**config.mk**
```make
export PLATFORM = asap7
export DESIGN_NAME = ccip_tid_allocator
export DESIGN_NICKNAME = d
export VERILOG_FILES = /design/src/rtl/ccip_tid_allocator.sv
export SDC_FILE = /design/constraint.sdc
export NUM_CORES = 1
export LEC_CHECK = 0
export BUFFER_PORTS_ARGS = -buffer_cell BUFx2_ASAP7_75t_R
export CORE_MARGIN = 1.2
export CORE_UTILIZATION = 57
export CORNER = TC
export DETAILED_ROUTE_END_ITERATION = 12
export PLACE_DENSITY = 0.75
export SETUP_SLACK_MARGIN = 50.0
export SLEW_MARGIN = 20
export SYNTH_ARGS = -nofsm -noshare
export SYNTH_HDL_FRONTEND = slang
export SYNTH_SLANG_ARGS = --single-unit
```
**constraint.sdc**
```tcl
# times in ps, capacitances in fF
create_clock -name clk -period 510 [get_ports clk]
set_input_delay 51 -clock clk [delete_from_list [all_inputs] [get_ports clk]]
set_output_delay 51 -clock clk [all_outputs]
set_load 10 [all_outputs]
```
**src/rtl/ccip_tid_allocator.sv**
```systemverilog
// CCI-P TX tag source: hands out tids from a circular free list and
// retires them on response, flagging responses for tids not in flight.
`ifndef CCIP_TX_HDR_WIDTH
`define CCIP_TX_HDR_WIDTH 16
`endif
`ifndef TX_META_TYPERANGE
`define TX_META_TYPERANGE 3:0
`endif

module ccip_tid_allocator #(
    parameter int HDR_WIDTH = `CCIP_TX_HDR_WIDTH,
    parameter int TID_WIDTH = 6
) (
    input  logic                 clk,
    input  logic                 rst,
    input  logic                 req_valid,
    input  logic [HDR_WIDTH-1:0] req_meta,
    output logic                 req_ready,
    output logic                 alloc_valid,
    output logic [HDR_WIDTH-1:0] alloc_meta,
    output logic [TID_WIDTH-1:0] alloc_tid,
    input  logic                 rsp_valid,
    input  logic [TID_WIDTH-1:0] rsp_tid,
    output logic                 rsp_retire,
    output logic                 err_unknown_tid,
    output logic [TID_WIDTH-1:0] err_tid,
    output logic [TID_WIDTH:0]   outstanding_cnt,
    output logic                 init_done
);
    localparam int NUM_TIDS = 2**TID_WIDTH;
    localparam logic [3:0] WRFENCE_TYPE = 4'h4;

    typedef enum logic {INIT, RUN} state_e;

    state_e               state_q, state_d;
    logic [TID_WIDTH-1:0] init_ptr_q, init_ptr_d;
    logic [TID_WIDTH-1:0] head_q, head_d;
    logic [TID_WIDTH-1:0] tail_q, tail_d;
    logic [TID_WIDTH:0]   free_cnt_q, free_cnt_d;
    logic [TID_WIDTH:0]   out_cnt_q, out_cnt_d;
    logic [NUM_TIDS-1:0]  inuse_q, inuse_d;
    logic [TID_WIDTH-1:0] fifo_q [NUM_TIDS];

    logic                 alloc_valid_q;
    logic [HDR_WIDTH-1:0] alloc_meta_q;
    logic [TID_WIDTH-1:0] alloc_tid_q;
    logic                 retire_q;
    logic                 err_q;
    logic [TID_WIDTH-1:0] err_tid_q;

    logic                 running;
    logic                 is_fence;
    logic                 accept;
    logic                 pop;
    logic [TID_WIDTH-1:0] pop_tid;
    logic                 rsp_hit;
    logic                 rsp_miss;

    assign running   = (state_q == RUN);
    assign is_fence  = (req_meta[`TX_META_TYPERANGE] == WRFENCE_TYPE);
    assign req_ready = running && (is_fence || free_cnt_q != '0);
    assign accept    = req_valid && req_ready;
    assign pop       = accept && !is_fence;
    assign pop_tid   = fifo_q[head_q];
    // In-use test sees the pre-edge bitmap, so a same-cycle alloc is unknown
    assign rsp_hit   = running && rsp_valid && inuse_q[rsp_tid];
    assign rsp_miss  = running && rsp_valid && !inuse_q[rsp_tid];

    always_comb begin
        state_d    = state_q;
        init_ptr_d = init_ptr_q;
        head_d     = head_q;
        tail_d     = tail_q;
        free_cnt_d = free_cnt_q;
        out_cnt_d  = out_cnt_q;
        inuse_d    = inuse_q;
        unique case (state_q)
            INIT: begin
                init_ptr_d = init_ptr_q + 1'b1;
                if (init_ptr_q == TID_WIDTH'(NUM_TIDS - 1)) begin
                    state_d    = RUN;
                    free_cnt_d = (TID_WIDTH+1)'(NUM_TIDS);
                end
            end
            RUN: begin
                if (pop) begin
                    head_d           = head_q + 1'b1;
                    inuse_d[pop_tid] = 1'b1;
                end
                if (rsp_hit) begin
                    tail_d           = tail_q + 1'b1;
                    inuse_d[rsp_tid] = 1'b0;
                end
                if (pop && !rsp_hit) begin
                    free_cnt_d = free_cnt_q - 1'b1;
                    out_cnt_d  = out_cnt_q + 1'b1;
                end else if (rsp_hit && !pop) begin
                    free_cnt_d = free_cnt_q + 1'b1;
                    out_cnt_d  = out_cnt_q - 1'b1;
                end
            end
            default: state_d = INIT;
        endcase
    end

    always_ff @(posedge clk or posedge rst) begin
        if (rst) begin
            state_q       <= INIT;
            init_ptr_q    <= '0;
            head_q        <= '0;
            tail_q        <= '0;
            free_cnt_q    <= '0;
            out_cnt_q     <= '0;
            inuse_q       <= '0;
            alloc_valid_q <= 1'b0;
            alloc_meta_q  <= '0;
            alloc_tid_q   <= '0;
            retire_q      <= 1'b0;
            err_q         <= 1'b0;
            err_tid_q     <= '0;
        end else begin
            state_q       <= state_d;
            init_ptr_q    <= init_ptr_d;
            head_q        <= head_d;
            tail_q        <= tail_d;
            free_cnt_q    <= free_cnt_d;
            out_cnt_q     <= out_cnt_d;
            inuse_q       <= inuse_d;
            alloc_valid_q <= accept;
            alloc_meta_q  <= accept ? req_meta : '0;
            alloc_tid_q   <= pop ? pop_tid : '0;
            retire_q      <= rsp_hit;
            err_q         <= rsp_miss;
            err_tid_q     <= rsp_miss ? rsp_tid : '0;
        end
    end

    // Tag storage needs no reset: INIT rewrites every slot before use
    always_ff @(posedge clk) begin
        if (state_q == INIT)
            fifo_q[init_ptr_q] <= init_ptr_q;
        else if (rsp_hit)
            fifo_q[tail_q] <= rsp_tid;
    end

`ifndef SYNTHESIS
    always_ff @(posedge clk) begin
        if (!rst && running &&
            ({1'b0, free_cnt_q} + {1'b0, out_cnt_q}) != (TID_WIDTH+2)'(NUM_TIDS))
            $display("ccip_tid_allocator: error, free %0d + outstanding %0d != %0d",
                     free_cnt_q, out_cnt_q, NUM_TIDS);
    end
`endif

    assign alloc_valid     = alloc_valid_q;
    assign alloc_meta      = alloc_meta_q;
    assign alloc_tid       = alloc_tid_q;
    assign rsp_retire      = retire_q;
    assign err_unknown_tid = err_q;
    assign err_tid         = err_tid_q;
    assign outstanding_cnt = out_cnt_q;
    assign init_done       = running;

endmodule

```
==> results.md, run 1 <==
* Most used cell, CP: BUFx12f
* # rows at 95
* First-pass iteration count of the detailed router at 4
* Worst setup EP type: flop
* Multi-input logic area at roughly 190 um^2
* Avg Cell Area, Syn at 0.1333 um^2
* Mapped cell area at around 380 um^2
* Crit Path Max Fanout at 11
* Post-synth top area cell: DFFHQNx1
* Setup TNS at 0 ps
* # DRC at 0
* Slew @ Worst Pin at 192.3 ps
* Port Buf Inserts at between 60 and 70
* Die height at 28.33 um
* Count leader, synth: AND3x1
* Clock network power share at 43.4%
* Area growth syn-to-layout at 9.051%
* Nets at between 3k and 4k
* Synth cell types at 45
* Share of the synthesized area in the top cell type at 29.21%
* Fraction of the yosys area taken by sequential cells at between 40% and 50%
* Max Cap Viol at 0
* Worst hold start: rsp_valid
* Latest clock arrival within the worst-skew pair at about 110 ps
* Area contributors post-synth: DFFHQNx1 29%, AOI21x1 14%, DFFASRHQNx1 13%
* F_max at 2038 MHz
* Switching Share at 23.69%
* Largest net degree at the start of global routing at 74
* Clock Sinks at between 500 and 600
* Routed wire length at slightly above 9000 um
* Ys flop type: DFFHQNx1
* Fill count at 3287
* Wirelength per Cell at 2.768 um
* Seq cells post-synth at slightly above 500
* Logic pwr share at under 10%
* Die ar. at 802.8 um^2
* Async set-reset flop share out of synthesis at 25.00%
* CP Data Arrival Time at 567 ps
* Cell Pwr Density at 4853 mW/mm^2
* P_sw at 480.8 uW
* Clock root buffer master: BUFx8
* Sequential power share at 54.5%
* Slowest-stage cell, CP: DFFASRHQNx1
* Minimum clock period at 490.7 ps
* First-pass GRT wire length at roughly 14000 um
* ANT nets after route at 0
* GP Congestion at 0.5934
* Leakage at 0.4405 uW
* Remaining global-route overflow at 0
* CTS buffer count at 28
* CP cell instances: BUFx10 > BUFx12f > INVx11 > BUFx12f > OA211x2 > OA33x2 > AO21x1 > OA31x2 > AO21x2 > OR4x2 > OA21x2 > AOI21x1
* Core ar. at 663.5 um^2
* DR vias at ~28k
* Number of global-route vias before repair at 24.73k
* Final setup vio count at 0
* R2r startpoint: head_q[0]
* Synth warn at 1
* Critical path class: reg -> reg
* Io pins at 66
* Rel. slew slack at 39.90%
* CTS Buffer Depth at 3
* Worst setup startpoint: head_q[0]
* RSZ-0062 raised after global routing: true
* P_int at 1548 uW
* Fraction of layout cells with a size suffix above 1 at between 20% and 30%
* Startpoint Class: flop
* CP peak stage delay at 75 ps
* Crit path required time at just under 600 ps
* Outcome: finished, final reports clean
* Final Hold Viols at 0
* Fin crit share at 96.21%
* Synth top cells by count: 454 x AND3x1, 450 x AOI21x1, 384 x DFFHQNx1
* GRT Util Overall at 13.35%
* Die X at ~28 um
* Clock Pin Slew Worst Setup and Hold Paths at 19 ps
* Slew Viols, Final at 0
* Vias/cell at 8.490
* Peak supply drop at between 3 and 4 mV
* Min-delay worst type: in -> reg
* Initial DRC count at 789
* Register Area at 160.5 um^2
* Cell count after synthesis at 2875
* # diodes at 0
* Post-DP HPWL at 6026 um
* H-tree depth at 1
* CTS tree: done
* Initial Utilization at ~58%
* Setup skew after layout at 12.90 ps
* Final hold slack at 10.44 ps
## kinds of logic after synthesis
logic type               after synthesis  synth area share [%]
AND/OR/NAND/NOR                     1010                 23.38
AO/OA/AOI/OAI                        828                 25.09
flip-flops                           512                 41.87
buffers and inverters                501                 8.660
XOR/XNOR                              21                0.8899
adder cells (fa/ha/maj)                2                0.1065
other                                  1               0.01141
## repair_timing
action	CTS	global route
endpoints found under the hold margin	77	0
pin swaps	14	46
endpoints found under the setup margin	64	237
gates resized for setup	53	32
setup buffers	15	17
hold buffers	59	0
gates cloned	11	2
## registers in the layout, summed over array words and instances, names as in the netlist, 6 cells and up
| register | flops |
|---|---|
| alloc_meta | 16 |
| alloc_tid | 6 |
| err_tid | 6 |
| fifo_q | 384 |
| free_cnt_q | 7 |
| head_q | 6 |
| init_ptr_q | 6 |
| inuse_q | 64 |
| outstanding_cnt | 7 |
| tail_q | 6 |
## power groups by stage
stage	logic (uW)	clock network (uW)	registers (uW)
after CTS	42.8	878	1110
after global routing	45.9	912	1100
after global placement	36.9	0	1140
final	43.8	880	1110
after floorplan	31.7	0	1150
after detailed placement	37.1	0	1140
## critical path, delay by kind of cell (launching register included)
family,cells,cell delay (ps)
compound gates,7,217
buf+inv,4,96
flops,1,75
simple gates,1,62
## cell type report
type | count | area share [%]
tie cells | 128 | 1.339
clock inverters | 18 | 0.6835
repair inverters | 1 | 0.02441
well taps | 238 | 1.660
inverters | 247 | 2.643
flip-flops and latches | 512 | 38.39
multi-input cells | 1861 | 45.70
repair buffers | 288 | 7.226
clock buffers | 33 | 2.330
## metrics by stage
step | setup WS [ps] | util, % | instance area, um^2 | cells | total power (uW)
3_3_place_gp | 5.554 | 59.16 | 392.5 | 3171 | 1182
3_5_place_dp | 6.163 | 59.16 | 392.5 | 3171 | 1182
5_1_grt | 18.47 | 63.01 | 418.1 | 3326 | 2061
6_report | 19.33 | 63.01 | 418.1 | 3326 | 2029
2_1_floorplan | 8.378 | - | 389.1 | 3002 | 1178
4_1_cts | 40.11 | 62.44 | 414.3 | 3307 | 2029
## cell usage in the layout (no fill, tap or decap), types with 4 or more instances in the layout
cell,instances
DFFHQNx1,384
NOR2x1,10
AO21x2,21
AO33x2,26
DFFASRHQNx1,128
OA211x2,185
OAI21x1,17
OR2x2,9
BUFx12f,12
BUFx2,126
BUFx6f,50
BUFx3,84
OA33x2,13
BUFx4f,5
AO32x1,12
OR3x1,78
INVx3,7
BUFx16f,29
AND3x1,452
CKINVDCx5p33,4
TIEHIx1,128
AO21x1,19
BUFx8,7
AOI21x1,450
AND4x1,13
INVx1,242
BUFx10,7
OA21x2,74
AND2x2,55
OR3x2,13
NAND2x1,333
OR4x1,15
INVx5,7
XNOR2x2,18
NAND2x2,15
## metal layers
metal | routed length [um] | track usage (%)
M7 | 0 | 0
M6 | 0 | 0
M5 | 189 | 1.899
M4 | 1174 | 2.269
M3 | 4659 | 28.36
M2 | 3184 | 32.33
## final timing paths
kind                                end  cells past startpoint  slack [ps]
max reg2reg                 inuse_q[16]                     12          19
min                          err_tid[0]                      3          10
max                         inuse_q[16]                     12          19
min reg2reg                fifo_q[2][5]                      1          52
min in group asynchronous    err_tid[0]                      4          11
max in group asynchronous   inuse_q[51]                      5         361
Note: power is estimated with default switching activity, not from simulation.
==> run 2: changes to the inputs <==
--- a/config.mk
+++ b/config.mk
@@ -11,8 +11,7 @@
 export CORNER = TC
 export DETAILED_ROUTE_END_ITERATION = 12
 export PLACE_DENSITY = 0.75
-export SETUP_SLACK_MARGIN = 50.0
-export SLEW_MARGIN = 20
+export SETUP_SLACK_MARGIN = 2.0
 export SYNTH_ARGS = -nofsm -noshare
 export SYNTH_HDL_FRONTEND = slang
 export SYNTH_SLANG_ARGS = --single-unit
==> results.md, run 2 (synthesis results as in run 1) <==
* Outcome: finished, final reports clean
* R2r startpoint: head_q[0]
* Fill count at 3261
* Worst reg-to-reg setup slack at 9 ps
* Logic pwr share at 2.2%
* Crit Path Max Fanout at 37
* Most frequent cells in the layout: 454 x AND3x1, 450 x AOI21x1, 384 x DFFHQNx1, 347 x NAND2x1, 243 x INVx1
* Worst Setup EP: inuse_q[56]
* Max reg flops at roughly 380
* Fraction of layout cells with a size suffix above 1 at 23.67%
* # DRC at 0
* Area growth syn-to-layout at 6.903%
* Routed wire length at between 8000 and 9000 um
* Rel. slew slack at 11.95%
* Sequential power share at 54.8%
* GRT Util Overall at 12.95%
* Placed instance area at 393.7 um^2
* Setup skew after layout at 13.78 ps
* Latest clock arrival within the worst-skew pair at approximately 100 ps
* Crit path required time at a little under 600 ps
* Total power at a little over 2000 uW
* Initial DRC count at 801
* Remaining global-route overflow at 0
* CTS tree: done
* Most common cell after layout, fill and taps aside: AND3x1
* # rows at 95
* Clock network power share at 43.0%
* Die X at 28.33 um
* Setup TNS at 0 ps
* Peak supply drop at 3.365 mV
* H-tree depth at 1
* Die ar. at roughly 800 um^2
* Post-DP HPWL at 6138 um
* CP Data Arrival Time at 580 ps
* First-pass GRT wire length at ~14000 um
* Min-delay worst type: in -> async
* Clock Sinks at slightly above 500
* Worst setup EP type: flop
* P_int at approximately 1600 uW
* Io pins at 66
* Vias/cell at about 8.5
* RSZ-0062 raised after global routing: false
* Final Hold Viols at 0
* Cell Pwr Density at 4933 mW/mm^2
* Final hold slack at 3.566 ps
* Number of global-route vias before repair at roughly 24k
* Slew Viols, Final at 0
* Leakage at roughly 0.42 uW
* Largest Register: fifo_q
* Switching Share at 21.65%
* Critical path class: reg -> reg
* Fin crit share at 98.20%
* Placed insts at 3186
* Slew @ Worst Pin at 281.7 ps
* Core ar. at 663.5 um^2
* # diodes at 0
* Reg2reg path depth at 11
* Port Buf Inserts at 65
* Minimum clock period at 500.8 ps
* Final Instance Area at slightly above 400 um^2
* Clock Pin Slew Worst Setup and Hold Paths at 17 ps
* Clock root buffer master: BUFx8
* Startpoint Class: flop
* Die height at 28.33 um
* Final setup vio count at 0
* Largest net degree at the start of global routing at 79
* CTS Buffer Depth at 3
* GP Congestion at roughly 0.6
* ANT nets after route at 0
* CTS buffer count at 28
* Worst setup startpoint: head_q[0]
* Nets at 3067
* P_sw at around 440 uW
* Max Cap Viol at 0
* F_max at 1997 MHz
* First-pass iteration count of the detailed router at 4
* Final Non-Filler Cells at 3297
* Reg2reg end: inuse_q[56]
* Wirelength per Cell at 2.705 um
* DR vias at ~28k
* Initial Utilization at about 58%
[run 2: how the worst min path moves through the flow]
stage / endpoint / from / depth (start not counted)
after floorplan: fifo_q[42][3] / fifo_q[42][3] / 1
after global placement: fifo_q[42][3] / fifo_q[42][3] / 1
after detailed placement: fifo_q[42][3] / fifo_q[42][3] / 1
after CTS: err_tid[0] / rsp_tid[0] / 3
after global routing: err_tid[0] / rsp_tid[0] / 3
final: err_unknown_tid / rst / 3
[run 2: routing by layer]
layer | wire (um) | track usage (%)
M7 | 0 | 0
M6 | 5 | 0
M5 | 201 | 1.854
M4 | 1092 | 2.509
M3 | 4504 | 27.39
M2 | 3115 | 31.17
[run 2: cell type report]
cell class | instances | area (um^2) | area share (%)
sequential | 512 | 160.5 | 39.16
clock buffer | 46 | 11.31 | 2.761
tie | 128 | 5.599 | 1.366
timing repair buffer | 261 | 24.32 | 5.934
clock inverter | 4 | 0.2770 | 0.06759
inverter | 247 | 10.92 | 2.665
tap | 238 | 6.940 | 1.693
multi-input combinational | 1861 | 190.0 | 46.35
[run 2: power groups by stage]
stage / combinational (uW) / clock [uW] / sequential [uW]
detailed placement: 37.7 / 0 / 1150
CTS: 43.4 / 872 / 1110
global placement: 37.4 / 0 / 1150
finish: 44.4 / 870 / 1110
floorplan: 31.4 / 0 / 1150
global route: 46.3 / 906 / 1110
[run 2: per-stage QoR]
stage | worst slack [ps] | utilization, %
6_report | 9.165 | 61.77
5_1_grt | 3.515 | 61.77
4_1_cts | 18.53 | 61.74
3_5_place_dp | 6.133 | 59.35
3_3_place_gp | 7.262 | 59.35
2_1_floorplan | 2.733 | -
[run 2: critical path, stage by stage (launching register included)]
cell         delay (ps)
DFFASRHQNx1          73
BUFx6f               38
BUFx6f               39
NAND2x1              18
OA211x2              38
OR3x1                30
AND3x1               22
OA33x2               45
AO21x1               32
OR4x1                69
OA21x2               40
AOI21x1              13
[run 2: what timing repair did]
| action | in CTS | in global routing |
|---|---|---|
| resized for setup | 0 | 2 |
| setup buffers | 0 | 2 |
| endpoints found under the hold margin | 25 | 0 |
| hold buffers | 59 | 0 |
| setup endpoints to repair | 0 | 60 |
==> run 3: changes to the inputs <==
--- a/config.mk
+++ b/config.mk
@@ -10,7 +10,7 @@
 export CORE_UTILIZATION = 57
 export CORNER = TC
 export DETAILED_ROUTE_END_ITERATION = 12
-export PLACE_DENSITY = 0.75
+export PLACE_DENSITY = 0.79
 export SETUP_SLACK_MARGIN = 2.0
 export SYNTH_ARGS = -nofsm -noshare
 export SYNTH_HDL_FRONTEND = slang
==> results.md, run 3 (synthesis results as in run 1) <==
* # DRC at 0
* First-pass GRT wire length at 13570 um
* Peak supply drop at 3.089 mV
* CTS tree: done
* Slew @ Worst Pin at 280.9 ps
* Latest clock arrival within the worst-skew pair at 104 ps
* Fin crit share at between 90% and 100%
* Remaining global-route overflow at 0
* H-tree depth at 1
* Port Buf Inserts at 65
* Vias/cell at 8.493
* Wirelength per Cell at 2.690 um
* Leakage at about 0.42 uW
* Crit path required time at approximately 600 ps
* Fraction of layout cells with a size suffix above 1 at 23.41%
* Largest net degree at the start of global routing at 73
* Minimum clock period at 507.9 ps
* Violations in the final reports: negative hold slack
* DR vias at 27.85k
* Clock root buffer master: BUFx8
* Initial Utilization at 57.78%
* Most common cell after layout, fill and taps aside: AND3x1
* Max Cap Viol at 0
* Post-DP HPWL at 6034 um
* Die X at 28.33 um
* Outcome: complete, but fails checks
* CP Data Arrival Time at 596 ps
* Clock Pin Slew Worst Setup and Hold Paths at 19 ps
* Setup skew after layout at approximately 13 ps
* Cell Pwr Density at 4962 mW/mm^2
* Routed wire length at between 8000 and 9000 um
* Slew Viols, Final at 0
* Final hold slack at -2.462 ps
* Nets at 3048
* CTS buffer count at 28
* CTS Buffer Depth at 3
* Number of global-route vias before repair at 24.97k
* Total power at 2030 uW
* Die ar. at around 800 um^2
* Core ar. at 663.5 um^2
* Die height at 28.33 um
* Clock Sinks at 512
* Largest Register: fifo_q
* Most frequent cells in the layout: 454 x AND3x1, 450 x AOI21x1, 384 x DFFHQNx1, 346 x NAND2x1, 243 x INVx1
* Initial DRC count at 748
* Rel. slew slack at around an eighth
* # rows at 95
* Final setup vio count at 0
* Reg2reg path depth at 12
* Startpoint Class: flop
* Worst setup EP type: flop
* ANT nets after route at 0
* GRT Util Overall at 12.95%
* Final Hold Viols at 1
* Setup TNS at 0 ps
* Area growth syn-to-layout at 6.693%
* Max reg flops at 384
* Min-delay worst type: in -> async
* # diodes at 0
* Critical path class: reg -> reg
* Crit Path Max Fanout at 56
* First-pass iteration count of the detailed router at 8
* GP Congestion at 0.6110
* Io pins at 66
* F_max at ~2000 MHz
* RSZ-0062 raised after global routing: true
[run 3: metrics by stage]
step / utilization (%) / hold WS [ps] / cell area (um^2) / setup WS, ps / cells
6_report: 61.65 / -2.462 / 409.0 / 2.096 / 3279
5_1_grt: 61.65 / 4.500 / 409.0 / 0.7930 / 3279
4_1_cts: 61.59 / 5.160 / 408.6 / 17.57 / 3276
3_5_place_dp: 59.15 / 51.90 / 392.5 / 12.69 / 3168
3_3_place_gp: 59.15 / 51.76 / 392.5 / 18.18 / 3168
2_1_floorplan: - / 50.22 / 389.0 / 2.733 / 3002
[run 3: area by class of cell]
cell class                      instances  area (um^2)
Fill cell                            3224        254.4
Multi-Input combinational cell       1861        190.1
Sequential cell                       512        160.5
Timing Repair Buffer                  242        22.95
Inverter                              247        10.92
Clock buffer                           42        10.75
Tap cell                              238        6.940
Tie cell                              128        5.599
Clock inverter                          9        1.283
[run 3: worst max-delay path, stage by stage, from the launching register on]
cell and delay [ps]:
DFFASRHQNx1 69, NAND2x1 13, OA211x2 36, OR4x1 37, AND4x1 21, AO221x1 36, OAI21x1 25, BUFx6f 30
INVx2 17, AO21x2 29, BUFx6f 26, NAND2x1 82, AOI21x1 20
[run 3: worst paths after layout]
| path | from | endpoint | slack (ps) |
|---|---|---|---|
| max reg2reg | inuse_q[9] | fifo_q[25][0] | 2 |
| max | inuse_q[9] | fifo_q[25][0] | 2 |
| min | rst | inuse_q[52] | -2 |
| max in group asynchronous | rst | alloc_meta[0] | 314 |
| min in group clk | rsp_tid[4] | err_tid[4] | 8 |
| min reg2reg | fifo_q[42][3] | fifo_q[42][3] | 51 |
[run 3: routing by layer]
layer	up-vias	GRT usage, %	wire (um)
M1	10089	-	-
M2	15317	30.44	2880
M3	2241	28.15	4593
M4	202	2.111	1121
M5	0	2.028	226
M6	0	0	0
M7	-	0	0
[run 3: what timing repair did]
| action | CTS | global route |
|---|---|---|
| setup endpoints to repair | 0 | 29 |
| hold buffers | 57 | 0 |
| setup buffers | 0 | 3 |
| resized for setup | 0 | 6 |
| endpoints found under the hold margin | 45 | 0 |
[run 3: where the power goes]
group	total (uW)	internal (uW)	switching, uW
Sequential	1110	1110	0
Clock	879	449	430
Combinational	44.1	15.2	28.6
Total	2030	1570	458
